$ cat src/rtl/id_ex_if.sv
// ID/EX pipeline-register bus: decode-side fields in, execute-side fields out.
// master = decode/control side driving *_in, slave = the ID/EX stage itself.
`timescale 1ns/1ps
interface id_ex_if #(
   parameter int DATA_W = 32,
   parameter int REG_W  = 5,
   parameter int CNT_W  = 16
);
   // decode side
   logic [1:0]        ctlwb_in;
   logic [2:0]        ctlm_in;
   logic [3:0]        ctlex_in;
   logic [DATA_W-1:0] npc_in;
   logic [DATA_W-1:0] a_in;
   logic [DATA_W-1:0] b_in;
   logic [DATA_W-1:0] signext_in;
   logic [REG_W-1:0]  rs_in;
   logic [REG_W-1:0]  rt_in;
   logic [REG_W-1:0]  rd_in;
   logic              valid_in;
   logic              flush_in;

   // execute side
   logic [1:0]        ctlwb_out;
   logic [2:0]        ctlm_out;
   logic [3:0]        ctlex_out;
   logic [DATA_W-1:0] npc_out;
   logic [DATA_W-1:0] a_out;
   logic [DATA_W-1:0] b_out;
   logic [DATA_W-1:0] signext_out;
   logic [REG_W-1:0]  rs_out;
   logic [REG_W-1:0]  rt_out;
   logic [REG_W-1:0]  rd_out;
   logic              valid_out;
   logic              stall_out;
   logic [CNT_W-1:0]  bubble_cnt_out;

   modport master (
      output ctlwb_in, ctlm_in, ctlex_in, npc_in, a_in, b_in, signext_in,
             rs_in, rt_in, rd_in, valid_in, flush_in,
      input  ctlwb_out, ctlm_out, ctlex_out, npc_out, a_out, b_out, signext_out,
             rs_out, rt_out, rd_out, valid_out, stall_out, bubble_cnt_out
   );

   modport slave (
      input  ctlwb_in, ctlm_in, ctlex_in, npc_in, a_in, b_in, signext_in,
             rs_in, rt_in, rd_in, valid_in, flush_in,
      output ctlwb_out, ctlm_out, ctlex_out, npc_out, a_out, b_out, signext_out,
             rs_out, rt_out, rd_out, valid_out, stall_out, bubble_cnt_out
   );
endinterface

$ cat src/rtl/id_ex_stage.sv
// ID/EX pipeline register for the 5-stage MIPS datapath with load-use hazard
// detection. A load in EX whose destination (rt) is read by the decode
// instruction stalls PC and IF/ID for one cycle and turns EX into a bubble.
// A saturating counter records how many bubbles were inserted.
`timescale 1ns/1ps
module id_ex_stage #(
   parameter int DATA_W = 32,
   parameter int REG_W  = 5,
   parameter int CNT_W  = 16
) (
   input logic   clk,
   input logic   rst_n,
   id_ex_if.slave bus
);

   logic [1:0]        ctlwb_q;
   logic [2:0]        ctlm_q;
   logic [3:0]        ctlex_q;
   logic [DATA_W-1:0] npc_q;
   logic [DATA_W-1:0] a_q;
   logic [DATA_W-1:0] b_q;
   logic [DATA_W-1:0] signext_q;
   logic [REG_W-1:0]  rs_q;
   logic [REG_W-1:0]  rt_q;
   logic [REG_W-1:0]  rd_q;
   logic              valid_q;
   logic [CNT_W-1:0]  bubble_cnt_q;

   logic              memread_q;
   logic              hazard;
   logic              stall;

   // Load in EX (memread) whose rt feeds the decode instruction; $0 never counts.
   assign memread_q = ctlm_q[1];
   assign hazard    = memread_q & valid_q & (rt_q != '0) & bus.valid_in &
                      ((rt_q == bus.rs_in) | (rt_q == bus.rt_in));
   // A taken-branch flush squashes the decode instruction, so no stall is needed.
   assign stall     = hazard & ~bus.flush_in;

   // Pipeline register update: flush > bubble > normal capture.
   always_ff @(posedge clk or negedge rst_n) begin
      if (!rst_n) begin
         ctlwb_q      <= '0;
         ctlm_q       <= '0;
         ctlex_q      <= '0;
         npc_q        <= '0;
         a_q          <= '0;
         b_q          <= '0;
         signext_q    <= '0;
         rs_q         <= '0;
         rt_q         <= '0;
         rd_q         <= '0;
         valid_q      <= 1'b0;
         bubble_cnt_q <= '0;
      end else if (bus.flush_in) begin
         // NOTE: non-blocking assignments so every register samples pre-edge values.
         ctlwb_q <= '0;
         ctlm_q  <= '0;
         ctlex_q <= '0;
         valid_q <= 1'b0;
      end else if (stall) begin
         // Bubble: kill controls, hold data fields, count it (saturating).
         ctlwb_q <= '0;
         ctlm_q  <= '0;
         ctlex_q <= '0;
         valid_q <= 1'b0;
         if (bubble_cnt_q != '1) begin
            bubble_cnt_q <= bubble_cnt_q + CNT_W'(1);
         end
      end else begin
         ctlwb_q   <= bus.ctlwb_in;
         ctlm_q    <= bus.ctlm_in;
         ctlex_q   <= bus.ctlex_in;
         npc_q     <= bus.npc_in;
         a_q       <= bus.a_in;
         b_q       <= bus.b_in;
         signext_q <= bus.signext_in;
         rs_q      <= bus.rs_in;
         rt_q      <= bus.rt_in;
         rd_q      <= bus.rd_in;
         valid_q   <= bus.valid_in;
      end
   end

   assign bus.ctlwb_out      = ctlwb_q;
   assign bus.ctlm_out       = ctlm_q;
   assign bus.ctlex_out      = ctlex_q;
   assign bus.npc_out        = npc_q;
   assign bus.a_out          = a_q;
   assign bus.b_out          = b_q;
   assign bus.signext_out    = signext_q;
   assign bus.rs_out         = rs_q;
   assign bus.rt_out         = rt_q;
   assign bus.rd_out         = rd_q;
   assign bus.valid_out      = valid_q;
   assign bus.stall_out      = stall;
   assign bus.bubble_cnt_out = bubble_cnt_q;

endmodule

$ cat src/flat_wrapper.sv
// flat-port wrapper written by rule: the top's interface ports become plain ports
module id_ex_stage_flat 
#(
   parameter int DATA_W = 32,
   parameter int REG_W  = 5,
   parameter int CNT_W  = 16
)
  (clk, rst_n, bus_ctlwb_in, bus_ctlm_in, bus_ctlex_in, bus_npc_in, bus_a_in, bus_b_in, bus_signext_in, bus_rs_in, bus_rt_in, bus_rd_in, bus_valid_in, bus_flush_in, bus_ctlwb_out, bus_ctlm_out, bus_ctlex_out, bus_npc_out, bus_a_out, bus_b_out, bus_signext_out, bus_rs_out, bus_rt_out, bus_rd_out, bus_valid_out, bus_stall_out, bus_bubble_cnt_out);
  id_ex_if #(.DATA_W(DATA_W), .REG_W(REG_W), .CNT_W(CNT_W)) bus_i ();
  input logic clk;
  input logic rst_n;
  input wire logic [$bits(bus_i.ctlwb_in)-1:0] bus_ctlwb_in;
  input wire logic [$bits(bus_i.ctlm_in)-1:0] bus_ctlm_in;
  input wire logic [$bits(bus_i.ctlex_in)-1:0] bus_ctlex_in;
  input wire logic [$bits(bus_i.npc_in)-1:0] bus_npc_in;
  input wire logic [$bits(bus_i.a_in)-1:0] bus_a_in;
  input wire logic [$bits(bus_i.b_in)-1:0] bus_b_in;
  input wire logic [$bits(bus_i.signext_in)-1:0] bus_signext_in;
  input wire logic [$bits(bus_i.rs_in)-1:0] bus_rs_in;
  input wire logic [$bits(bus_i.rt_in)-1:0] bus_rt_in;
  input wire logic [$bits(bus_i.rd_in)-1:0] bus_rd_in;
  input wire logic [$bits(bus_i.valid_in)-1:0] bus_valid_in;
  input wire logic [$bits(bus_i.flush_in)-1:0] bus_flush_in;
  output wire logic [$bits(bus_i.ctlwb_out)-1:0] bus_ctlwb_out;
  output wire logic [$bits(bus_i.ctlm_out)-1:0] bus_ctlm_out;
  output wire logic [$bits(bus_i.ctlex_out)-1:0] bus_ctlex_out;
  output wire logic [$bits(bus_i.npc_out)-1:0] bus_npc_out;
  output wire logic [$bits(bus_i.a_out)-1:0] bus_a_out;
  output wire logic [$bits(bus_i.b_out)-1:0] bus_b_out;
  output wire logic [$bits(bus_i.signext_out)-1:0] bus_signext_out;
  output wire logic [$bits(bus_i.rs_out)-1:0] bus_rs_out;
  output wire logic [$bits(bus_i.rt_out)-1:0] bus_rt_out;
  output wire logic [$bits(bus_i.rd_out)-1:0] bus_rd_out;
  output wire logic [$bits(bus_i.valid_out)-1:0] bus_valid_out;
  output wire logic [$bits(bus_i.stall_out)-1:0] bus_stall_out;
  output wire logic [$bits(bus_i.bubble_cnt_out)-1:0] bus_bubble_cnt_out;
  assign bus_i.ctlwb_in = bus_ctlwb_in;
  assign bus_i.ctlm_in = bus_ctlm_in;
  assign bus_i.ctlex_in = bus_ctlex_in;
  assign bus_i.npc_in = bus_npc_in;
  assign bus_i.a_in = bus_a_in;
  assign bus_i.b_in = bus_b_in;
  assign bus_i.signext_in = bus_signext_in;
  assign bus_i.rs_in = bus_rs_in;
  assign bus_i.rt_in = bus_rt_in;
  assign bus_i.rd_in = bus_rd_in;
  assign bus_i.valid_in = bus_valid_in;
  assign bus_i.flush_in = bus_flush_in;
  assign bus_ctlwb_out = bus_i.ctlwb_out;
  assign bus_ctlm_out = bus_i.ctlm_out;
  assign bus_ctlex_out = bus_i.ctlex_out;
  assign bus_npc_out = bus_i.npc_out;
  assign bus_a_out = bus_i.a_out;
  assign bus_b_out = bus_i.b_out;
  assign bus_signext_out = bus_i.signext_out;
  assign bus_rs_out = bus_i.rs_out;
  assign bus_rt_out = bus_i.rt_out;
  assign bus_rd_out = bus_i.rd_out;
  assign bus_valid_out = bus_i.valid_out;
  assign bus_stall_out = bus_i.stall_out;
  assign bus_bubble_cnt_out = bus_i.bubble_cnt_out;
  id_ex_stage #(.DATA_W(DATA_W), .REG_W(REG_W), .CNT_W(CNT_W)) u_core (.clk(clk), .rst_n(rst_n), .bus(bus_i));
endmodule
$ cat config.mk
export PLATFORM = asap7
export DESIGN_NAME = id_ex_stage_flat
export DESIGN_NICKNAME = d
export VERILOG_FILES = /design/src/rtl/id_ex_if.sv /design/src/rtl/id_ex_stage.sv /design/src/flat_wrapper.sv
export SDC_FILE = /design/constraint.sdc
export NUM_CORES = 1
export LEC_CHECK = 0
export ABC_AREA = 1
export BUFFER_PORTS_ARGS = -buffer_cell BUFx2_ASAP7_75t_R
export CAP_MARGIN = 0
export CORE_UTILIZATION = 48
export CORNER = TC
export DETAILED_ROUTE_END_ITERATION = 7
export PLACE_DENSITY = 0.78
export SYNTH_ARGS = -nofsm -noshare
export SYNTH_HDL_FRONTEND = slang
export SYNTH_SLANG_ARGS = --single-unit
$ cat constraint.sdc
# times in ps, capacitances in fF
create_clock -name clk -period 350 [get_ports clk]
set_input_delay 0 -clock clk [delete_from_list [all_inputs] [get_ports clk]]
set_output_delay 0 -clock clk [all_outputs]
set_load 1 [all_outputs]
==> qor.yml, run 1 <==
final_area_um2: 231
drt-vias-per-instance: 5.95
wl_per_cell_um: 2.13
cp_cell_sequence: "BUFx3 > XNOR2x2 > NOR2x1 > NAND3x1 > AOI21x1 > NOR2x2 > BUFx6f > BUFx24 > NAND2x2 > BUFx2 > NAND2x1 > BUFx2"
yosysWarnings: 1
synthFlopType: "DFFASRHQNx1"
io_pins: 326
fillerInstances: 949
grt_pass1_wl_mm: 5.53
clock_path_buffers: 2
tightest_slew_ps: 143
period_share: 1.06
synth_seq_area_share: 0.468
dr.pass1.iters: 4
htreeDepth: 4
drc: 0
wl_m2_mm: 1.33
hp-class: "in -> reg"
grt_max_degree: 69
drive_gt1_frac: 0.586
crit_required_ps: 418
cts_sinks: 169
synthCells: 946
path_max_fanout: 34
pre_cts_ws_ps: 21.0
grt.overflow.total: 0
clock_skew_ps: 5.71
regArea_um2: 64.1
vias: 13600
outcome: "complete, but fails checks"
whs_ps: -15.9
cts-root-buf: "BUFx4"
finish.utilization: 0.820
wl_mm: 4.87
grt_use_total: 0.121
cts_tree: "built"
timing.fmax_ghz: 2.69
drv_cap: 0
synth_area_um2: 137
syn_avg_cell_area_um2: 0.145
io_buffers: 325
die_area_um2: 357
synth-async-reset-ratio: 1.00
cp-start-kind: "register"
rsz0062_at_grt: "yes"
period_needed_ps: 372
dr_wl_m4_um: 644
gp_congestion: 0.552
power.density_nw_per_um2: 6710
hpwl_mm: 2.31
worst-r2r-setup-slack_ps: -22
m3WireLength_mm: 2.67
failed_checks: "negative hold slack, negative setup slack"
synthTopCellsByArea: "DFFASRHQNx1 (47%), NAND2x1 (20%), NAND2x2 (13%)"
setup_viol: 20
drv_slew: 0
clkTransAtPathRegs_ps: 17
cts-buffers-inserted: 17
synth_cell_types: 26
yosys.area.top_type: "DFFASRHQNx1"
yosysMostFrequentCell: "NAND2x1"
chipHeight_um: 18.9
max-vdd-ir-drop_mv: 3.97
tns_ps: -134
cp_common_cell: "BUFx2"
final_nets: 2311
maxSlewHeadroom: 0.552
placed_cell_area_um2: 170
areaGrowthSynthToFinish_pct: 69.1
diodes: 0
grt_pass1_vias: 10900
power.leakage_uw: 0.171
critPathArrivalTime_ps: 440
drt-initial-drc-count: 240
synth_top_area_frac: 0.468
fp.dieW_um: 18.9
endpoint_kind: "register"
start_util: 0.485
path_class: "reg -> reg"
rows: 62
synth-seq-cells: 169
insertion_delay_ps: 86
drtAntennaViolNets: 0
cpPeakStageDelay_ps: 76
layout_setup_ws_ps: -21.9
ys_top_cells_by_count: "NAND2x1 (314), DFFASRHQNx1 (169), INVx1 (169)"
hold_viol: 9
multi_input_area_um2: 61.4
cp_slowest_cell: "DFFASRHQNx1"
coreArea_um2: 282
kinds of logic (layout without fill, tap and decap cells):
group | Yosys count | after routing | share of synthesized area
buffers and inverters | 216 | 1270 | 0.0920
other | 1 | 169 | 0.000320
XOR/XNOR | 24 | 24 | 0.0283
AND/OR/NAND/NOR | 512 | 512 | 0.391
flip-flops | 169 | 169 | 0.468
AO/OA/AOI/OAI | 24 | 24 | 0.0202
timing repair:
item	in CTS	in global routing
gates resized for setup	0	46
hold buffers	317	383
endpoints found under the setup margin	0	80
hold endpoints to repair	214	205
setup buffers	0	23
cell type report:
| class | instances | area share |
|---|---|---|
| tie | 169 | 0.0320 |
| multi-input combinational | 560 | 0.265 |
| clock inverter | 10 | 0.00429 |
| tap | 124 | 0.0156 |
| sequential | 169 | 0.277 |
| timing repair buffer | 1061 | 0.354 |
| clock buffer | 22 | 0.0184 |
| inverter | 177 | 0.0340 |
state kept, by name, indices dropped and copies added, names as in the netlist:
signal                     flops
u_core.bus.a_out              32
u_core.bus.b_out              32
u_core.bus.npc_out            32
u_core.bus.signext_out        32
u_core.bus.bubble_cnt_out     16
u_core.bus.rd_out              5
u_core.bus.rs_out              5
u_core.bus.rt_out              5
u_core.bus.ctlex_out           4
u_core.bus.ctlm_out            3
u_core.bus.ctlwb_out           2
u_core.bus.valid_out           1
per-layer routing:
| layer | GRT usage | vias up | share of wire |
|---|---|---|---|
| M1 | - | 4941 | - |
| M2 | 0.257 | 7159 | 0.27 |
| M3 | 0.249 | 1331 | 0.55 |
| M4 | 0.0471 | 213 | 0.13 |
| M5 | 0.0398 | 0 | 0.046 |
| M6 | 0 | 0 | 0 |
| M7 | 0 | - | 0 |
report_power, final:
group / switching, µW / internal [µW]
sequential: 22.0 / 489
clock: 244 / 266
combinational: 269 / 263
final timing paths:
path,cells after the start,end,from
setup / recovery,12,u_core.bus.npc_out[10],u_core.bus.rt_out[0]
hold reg to reg,1,u_core.bus.bubble_cnt_out[14],u_core.bus.bubble_cnt_out[15]
hold / removal,6,u_core.bus.signext_out[14],bus_signext_in[14]
setup reg to reg,12,u_core.bus.npc_out[10],u_core.bus.rt_out[0]
min in group asynchronous,6,u_core.bus.bubble_cnt_out[9],rst_n
max in group asynchronous,6,u_core.bus.a_out[16],rst_n
through the flow:
stage	instances	power (µW)	hold slack (ps)
2_1_floorplan	1114	744	-21.2
3_3_place_gp	1549	864	20.3
3_5_place_dp	1549	868	20.9
4_1_cts	1898	1430	-66.8
5_1_grt	2292	1580	-17.2
6_report	2292	1550	-15.9
critical path, delay by kind of cell (launching register included):
kind            cells  cell delay [ps]
xor+xnor            1               29
simple gates        5               72
flops               1               76
buf+inv             5              119
compound gates      1               18
layout by cell type, fill, tap and decap left out, drive strengths merged:
cell type / count
AO21: 1
AND4: 1
AND2: 2
INV: 187
XOR2: 16
OR3: 1
NAND2: 436
TIEHI: 169
NOR3: 16
XNOR2: 8
BUF: 1083
NOR2: 36
NAND3: 4
AND3: 16
DFFASRHQN: 169
AOI21: 21
OAI21: 2
Note: power is estimated with default switching activity, not from simulation.
==> inputs of run 2 (changes only) <==
--- a/config.mk
+++ b/config.mk
@@ -5,13 +5,12 @@
 export SDC_FILE = /design/constraint.sdc
 export NUM_CORES = 1
 export LEC_CHECK = 0
-export ABC_AREA = 1
 export BUFFER_PORTS_ARGS = -buffer_cell BUFx2_ASAP7_75t_R
 export CAP_MARGIN = 0
 export CORE_UTILIZATION = 48
 export CORNER = TC
 export DETAILED_ROUTE_END_ITERATION = 7
-export PLACE_DENSITY = 0.78
+export PLACE_DENSITY = 0.8
 export SYNTH_ARGS = -nofsm -noshare
 export SYNTH_HDL_FRONTEND = slang
 export SYNTH_SLANG_ARGS = --single-unit
==> constraint.sdc (replaced) <==
# times in ps, capacitances in fF
create_clock -name clk -period 480 [get_ports clk]
set_input_delay 0 -clock clk [delete_from_list [all_inputs] [get_ports clk]]
set_output_delay 0 -clock clk [all_outputs]
set_load 1 [all_outputs]
==> run 2 against run 1 <==
The flow now finishes without violations. Global-route usage is 1.1 points higher. Non-clock buffer count shrank 243. Synthesized cell count decreased by 20%. Critical endpoint is now u_core.bus.b_out[15].
==> qor.yml, run 2 <==
grt.overflow.total: 0  # unchanged
drv_cap: 0  # unchanged
wl_mm: 4.05  # was 4.87 mm
dr.pass1.iters: 4  # unchanged
timing.fmax_ghz: 2.30  # was 2.69 GHz
tns_ps: 0  # was -134 ps
seqPwrFrac: 0.384  # was 0.329
synth-async-reset-ratio: 1.00  # unchanged
htreeDepth: 4  # unchanged
layout_setup_ws_ps: 45.2  # was -21.9 ps
wl_m2_mm: 1.08  # was 1.33 mm
cts-buffers-inserted: 17  # unchanged
p_sw_uw: 313  # was 535 µW
coreArea_um2: 229  # was 282 µm²
cp_slowest_cell: "DFFASRHQNx1"  # unchanged
power.density_nw_per_um2: 5650  # was 6710 nW/µm²
fp.dieW_um: 17.2  # was 18.9 µm
synth_cell_types: 23  # was 26
synthCells: 753  # was 946
cts_sinks: 169  # unchanged
top_layer_used: "M5"  # unchanged
yosysMostFrequentCell: "INVx1"  # was NAND2x1
ctsHoldBuffers: 271  # was 317
endpoint_kind: "register"  # unchanged
dr_wl_m4_um: 686  # was 644 µm
path_class: "reg -> reg"  # unchanged
clock_skew_ps: 5.85  # was 5.71 ps
yosysWarnings: 1  # unchanged
final_area_um2: 184  # was 231 µm²
drc: 0  # unchanged
combPwrFrac: 0.265  # was 0.342
m3WireLength_mm: 2.10  # was 2.67 mm
grt_pass1_vias: 9690  # was 10900
io_pins: 326  # unchanged
pre_cts_ws_ps: 116  # was 21.0 ps
hp-class: "in -> reg"  # unchanged
ys_top_cells_by_count: "INVx1 (173), DFFASRHQNx1 (169), OR3x1 (144)"  # was NAND2x1 (314), DFFASRHQNx1 (169), INVx1 (169)
wl_per_cell_um: 2.21  # was 2.13 µm
setup_viol: 0  # was 20
grt_use_total: 0.132  # was 0.121
die_area_um2: 297  # was 357 µm²
clock_path_buffers: 2  # unchanged
final_nets: 1863  # was 2311
rows: 56  # was 62
cp_cell_sequence: "XNOR2x2 > OR5x1 > AOI21x1 > BUFx10 > OR3x1 > BUFx2 > OA21x2"  # was BUFx3 > XNOR2x2 > NOR2x1 > NAND3x1 > AOI21x1 > NOR2x2 > BUFx6f > BUFx24 > NAND2x2 > BUFx2 > NAND2x1 > BUFx2
synthTopCellsByArea: "DFFASRHQNx1 (57%), OA21x2 (13%), OR3x1 (11%)"  # was DFFASRHQNx1 (47%), NAND2x1 (20%), NAND2x2 (13%)
postCtsSetupBuffers: 0  # unchanged
hpwl_mm: 1.92  # was 2.31 mm
min_path_cells: 6  # unchanged
internal_power_uw: 727  # was 1020 µW
critPathArrivalTime_ps: 500  # was 440 ps
grt_pass1_wl_mm: 5.06  # was 5.53 mm
vias: 11900  # was 13600
cts_tree: "built"  # unchanged
cp_top_family: "simple AND/OR/NAND/NOR gates"  # was buffers and inverters
synthFlopType: "DFFASRHQNx1"  # unchanged
power_uw: 1040  # was 1550 µW
critPathBufInv: 2  # was 5
tightest_slew_ps: 299  # was 143 ps
synth_area_um2: 112  # was 137 µm²
gp_congestion: 0.556  # was 0.552
hold_viol: 0  # was 9
diodes: 0  # unchanged
drv_slew: 0  # unchanged
reg2regPathDepth: 7  # was 12
placed_cell_area_um2: 143  # was 170 µm²
period_share: 0.906  # was 1.06
crit_cells: 7  # was 12
drt-vias-per-instance: 6.51  # was 5.95
cp-start-kind: "register"  # unchanged
path_max_fanout: 157  # was 34
power.leakage_uw: 0.139  # was 0.171 µW
drt-initial-drc-count: 265  # was 240
synth_seq_area_share: 0.575  # was 0.468
chipHeight_um: 17.2  # was 18.9 µm
insertion_delay_ps: 86  # about the same
crit_required_ps: 545  # was 418 ps
start_util: 0.486  # was 0.485
areaGrowthSynthToFinish_pct: 65.1  # was 69.1%
fillerInstances: 767  # was 949
clkTransAtPathRegs_ps: 20  # was 17 ps
maxSlewHeadroom: 0.0656  # was 0.552
synth_top_area_frac: 0.575  # was 0.468
synth-seq-cells: 169  # unchanged
drtAntennaViolNets: 0  # unchanged
final_common_cell: "BUFx2"  # unchanged
rsz0062_at_grt: "no"  # was yes
swShare: 0.301  # was 0.344
drive_gt1_frac: 0.592  # was 0.586
layout_common_cells: "BUFx2 (808), INVx1 (173), DFFASRHQNx1 (169), TIEHIx1 (169), OR3x1 (144)"  # was BUFx2 (1001), NAND2x1 (293), INVx1 (169), DFFASRHQNx1 (169), TIEHIx1 (169)
outcome: "finished, final reports clean"  # was complete, but fails checks
period_needed_ps: 435  # was 372 ps
yosys.area.top_type: "DFFASRHQNx1"  # unchanged
grt_max_degree: 158  # was 69
clkPwrFrac: 0.351  # was 0.329
cts-root-buf: "BUFx4"  # unchanged
cpPeakStageDelay_ps: 77  # was 76 ps
max-vdd-ir-drop_mv: 2.24  # was 3.97 mV
syn_avg_cell_area_um2: 0.148  # was 0.145 µm²
io_buffers: 325  # unchanged
finish.utilization: 0.802  # was 0.820
## run 2: cell count changes after synthesis, sizes merged, moves of 5 or more
| cell | delta |
|---|---|
| AND2 | +9 |
| AND3 | -5 |
| AOI21 | -18 |
| BUF | +12 |
| NAND2 | -436 |
| NOR2 | -32 |
| NOR3 | -13 |
| OA21 | +141 |
| OR3 | +143 |
| OR5 | +5 |
| XNOR2 | +15 |
| XOR2 | -16 |
## run 2: routing by layer
| metal | global-route usage | up-vias |
|---|---|---|
| M1 | - | 4111 |
| M2 | 0.283 | 6114 |
| M3 | 0.264 | 1498 |
| M4 | 0.0671 | 200 |
| M5 | 0.0381 | 0 |
| M6 | 0 | 0 |
| M7 | 0 | - |
## run 2: metrics by stage
stage          hold WS [ps]  instances
5_1_grt              -0.753       1832
4_1_cts               -42.8       1616
3_5_place_dp           23.7       1313
3_3_place_gp           23.6       1313
6_report              0.626       1832
2_1_floorplan         -21.2        921
## run 2: worst reg2reg max path, delay by kind of cell, from the launching register on
family                    cells  stage delay [ps]
AOI/OAI and AO/OA             2               42
xor gates and xnor gates      1               45
DFF                           1               77
buffers and inverters         2               58
and+or+nand+nor               2              194
## run 2: path summary, 6_finish.rpt
path                                         startpoint                      endpoint  slack (ps)
min in group asynchronous                         rst_n     u_core.bus.signext_out[5]           3
hold reg to reg            u_core.bus.bubble_cnt_out[4]  u_core.bus.bubble_cnt_out[4]          62
setup reg to reg                   u_core.bus.rt_out[4]          u_core.bus.b_out[15]          45
setup / recovery                   u_core.bus.rt_out[4]          u_core.bus.b_out[15]          45
hold / removal                          bus_ctlex_in[1]       u_core.bus.ctlex_out[1]         0.6
max in group asynchronous                         rst_n          u_core.bus.b_out[19]         378
## run 2: power groups by stage
stage	Combinational, µW	Clock [µW]	Sequential (µW)
4_1_cts	231	360	398
3_5_place_dp	193	0	406
5_1_grt	285	375	400
6_report	276	365	399
2_1_floorplan	115	0	404
3_3_place_gp	192	0	405
## run 2: layout make-up
| class | count | area [µm²] | area share |
|---|---|---|---|
| repair buffers | 818 | 60.6 | 0.329 |
| clock buffers | 21 | 4.13 | 0.0224 |
| flip-flops and latches | 169 | 64.1 | 0.348 |
| multi-input cells | 359 | 36.0 | 0.196 |
| well taps | 112 | 3.27 | 0.0177 |
| clock inverters | 11 | 1.05 | 0.00570 |
| inverters | 173 | 7.57 | 0.0411 |
| tie cells | 169 | 7.39 | 0.0402 |
## run 2: cell families after synthesis
family                    after synthesis  share of synthesized area
xor gates and xnor gates               23                     0.0343
DFF                                   169                      0.575
and+or+nand+nor                       188                      0.152
other                                   1                   0.000392
AOI/OAI and AO/OA                     148                      0.137
buffers and inverters                 224                      0.102
==> inputs of run 3 (changes only) <==
--- a/config.mk
+++ b/config.mk
@@ -7,10 +7,10 @@
 export LEC_CHECK = 0
 export BUFFER_PORTS_ARGS = -buffer_cell BUFx2_ASAP7_75t_R
 export CAP_MARGIN = 0
-export CORE_UTILIZATION = 48
+export CORE_UTILIZATION = 55
 export CORNER = TC
 export DETAILED_ROUTE_END_ITERATION = 7
-export PLACE_DENSITY = 0.8
+export PLACE_DENSITY = 0.89
 export SYNTH_ARGS = -nofsm -noshare
 export SYNTH_HDL_FRONTEND = slang
 export SYNTH_SLANG_ARGS = --single-unit
==> run 3 against run 2 <==
Clock skew grew 0.057 ps. Maximum frequency grew 10%. Design area shrank 0.65%. Global-route usage grew 2.5 points. Sequential power is essentially flat. Final cell count shrank 0.76%. First-iteration DRC count grew 35%. Critical path depth shrank 2. Non-clock buffer count shrank 5. Via count grew 4.0%. Sequential share of layout area grew 0.23 points. Largest cell class unchanged.
==> qor.yml, run 3 (same netlist as run 2, synthesis figures left out) <==
outcome: "finished, final reports clean"  # unchanged
grt_util_m4: 0.0644  # was 0.0671
dr_wl_m4_um: 743  # was 686 µm
combPwrFrac: 0.273  # was 0.265
maxSlewHeadroom: 0.331  # was 0.0656
hpwl_mm: 1.97  # was 1.92 mm
grtUsagem2: 0.314  # was 0.283
period_needed_ps: 395  # was 435 ps
tightest_slew_ps: 214  # was 299 ps
power.leakage_uw: 0.137  # was 0.139 µW
io_buffers: 325  # unchanged
clock_path_buffers: 2  # unchanged
wl_mm: 4.45  # was 4.05 mm
cp-start-kind: "register"  # unchanged
grt.overflow.total: 0  # unchanged
dr.pass1.iters: 5  # was 4
final_nets: 1858  # was 1863
worst-r2r-setup-slack_ps: 90  # was 45 ps
startpoint: "u_core.bus.rt_out[1]"  # was u_core.bus.rt_out[4]
reg2regPathDepth: 7  # unchanged
chipHeight_um: 16.2  # was 17.2 µm
die_area_um2: 264  # was 297 µm²
p_sw_uw: 309  # was 313 µW
cts-buffers-inserted: 17  # unchanged
drv_slew: 0  # unchanged
grt_busiest_layer: "M3"  # was M2
seqPwrFrac: 0.392  # was 0.384
clkTransAtPathRegs_ps: 17  # was 20 ps
crit_end: "bus_stall_out"  # was u_core.bus.b_out[15]
rsz0062_at_grt: "no"  # unchanged
drtAntennaViolNets: 0  # unchanged
timing.fmax_ghz: 2.53  # was 2.30 GHz
tns_ps: 0  # unchanged
whs_ps: 2.84  # was 0.626 ps
crit_required_ps: 480  # was 545 ps
coreArea_um2: 199  # was 229 µm²
r2r_end: "u_core.bus.ctlwb_out[1]"  # was u_core.bus.b_out[15]
htreeDepth: 4  # unchanged
internal_power_uw: 712  # was 727 µW
vias: 12400  # was 11900
grt_max_degree: 158  # unchanged
cts-root-buf: "BUFx4"  # unchanged
final_area_um2: 183  # was 184 µm²
io_pins: 326  # unchanged
regToRegStartpoint: "u_core.bus.rt_out[1]"  # was u_core.bus.rt_out[4]
hp-class: "in -> reg"  # unchanged
gp_congestion: 0.571  # was 0.556
fp.dieW_um: 16.2  # was 17.2 µm
drt-vias-per-instance: 6.82  # was 6.51
path_class: "reg -> out"  # was reg -> reg
diodes: 0  # unchanged
areaGrowthSynthToFinish_pct: 64.0  # was 65.1%
grt_use_total: 0.158  # was 0.132
swShare: 0.302  # was 0.301
placed_cell_area_um2: 143  # about the same
clkPwrFrac: 0.335  # was 0.351
path_max_fanout: 157  # unchanged
wl_m2_mm: 1.05  # was 1.08 mm
hold_viol: 0  # unchanged
grt_pass1_vias: 9914  # was 9690
start_util: 0.559  # was 0.486
drive_gt1_frac: 0.590  # was 0.592
cts_sinks: 169  # unchanged
drt-initial-drc-count: 359  # was 265
max-vdd-ir-drop_mv: 2.47  # was 2.24 mV
drv_cap: 0  # unchanged
insertion_delay_ps: 86  # about the same
setup_viol: 0  # unchanged
critPathArrivalTime_ps: 395  # was 500 ps
clock_skew_ps: 5.91  # was 5.85 ps
power.density_nw_per_um2: 5580  # was 5650 nW/µm²
period_share: 0.822  # was 0.906
drc: 0  # unchanged
final_common_cell: "BUFx2"  # unchanged
layout_setup_ws_ps: 85.4  # was 45.2 ps
endpoint_kind: "output port"  # was register
gr-usage-m3: 0.336  # was 0.264
m3WireLength_mm: 2.35  # was 2.10 mm
wl_per_cell_um: 2.45  # was 2.21 µm
layout_common_cells: "BUFx2 (808), INVx1 (173), DFFASRHQNx1 (169), TIEHIx1 (169), OR3x1 (144)"  # unchanged
rows: 52  # was 56
cts_tree: "built"  # unchanged
grt_pass1_wl_mm: 5.26  # was 5.06 mm
pre_cts_ws_ps: 117  # was 116 ps
-- run 3: per-stage QoR --
step / utilization / power (µW) / cells
2_1_floorplan: - / 519 / 921
3_3_place_gp: 0.715 / 596 / 1304
3_5_place_dp: 0.715 / 599 / 1304
4_1_cts: 0.839 / 963 / 1604
5_1_grt: 0.917 / 1040 / 1818
6_report: 0.917 / 1020 / 1818
-- run 3: what timing repair did --
action                                 CTS  global route
endpoints found under the hold margin  240            79
setup buffers                            0             0
hold buffers                           269           214
-- run 3: worst min path at each step --
stage,startpoint,end,slack [ps],depth (start not counted)
CTS,bus_a_in[15],u_core.bus.a_out[15],-41,3
detailed placement,bus_ctlwb_in[1],u_core.bus.ctlwb_out[1],24,2
global route,bus_ctlwb_in[0],u_core.bus.ctlwb_out[0],2,6
finish,bus_ctlwb_in[0],u_core.bus.ctlwb_out[0],3,6
global placement,bus_ctlwb_in[1],u_core.bus.ctlwb_out[1],24,2
floorplan,rst_n,u_core.bus.a_out[0],-21,0
-- run 3: critical path, stage by stage (launching register included) --
cell         delay, ps
DFFASRHQNx1         72
XNOR2x2             43
OR5x1               53
AOI21x1             23
BUFx10              66
BUFx2               41
-- run 3: cell type report --
cell class	count	area, µm²
sequential	169	64.1
timing repair buffer	813	59.8
multi-input combinational	359	36.0
fill	529	16.5
inverter	173	7.57
tie	169	7.39
clock buffer	22	3.94
tap	104	3.03
clock inverter	9	1.02
-- run 3: power by group through the flow --
stage	logic, µW	registers, µW	clock network [µW]
floorplan	115	404	0
global placement	191	405	0
detailed placement	193	406	0
CTS	231	398	334
global route	286	402	350
finish	278	401	342
-- run 3: per-layer routing --
layer  part of all wire  vias up
M3                 0.53     1726
M6                    0        2
M7              0.00022        -
M4                 0.17      282
M5                0.069        2
M2                 0.24     6291
M1                    -     4101
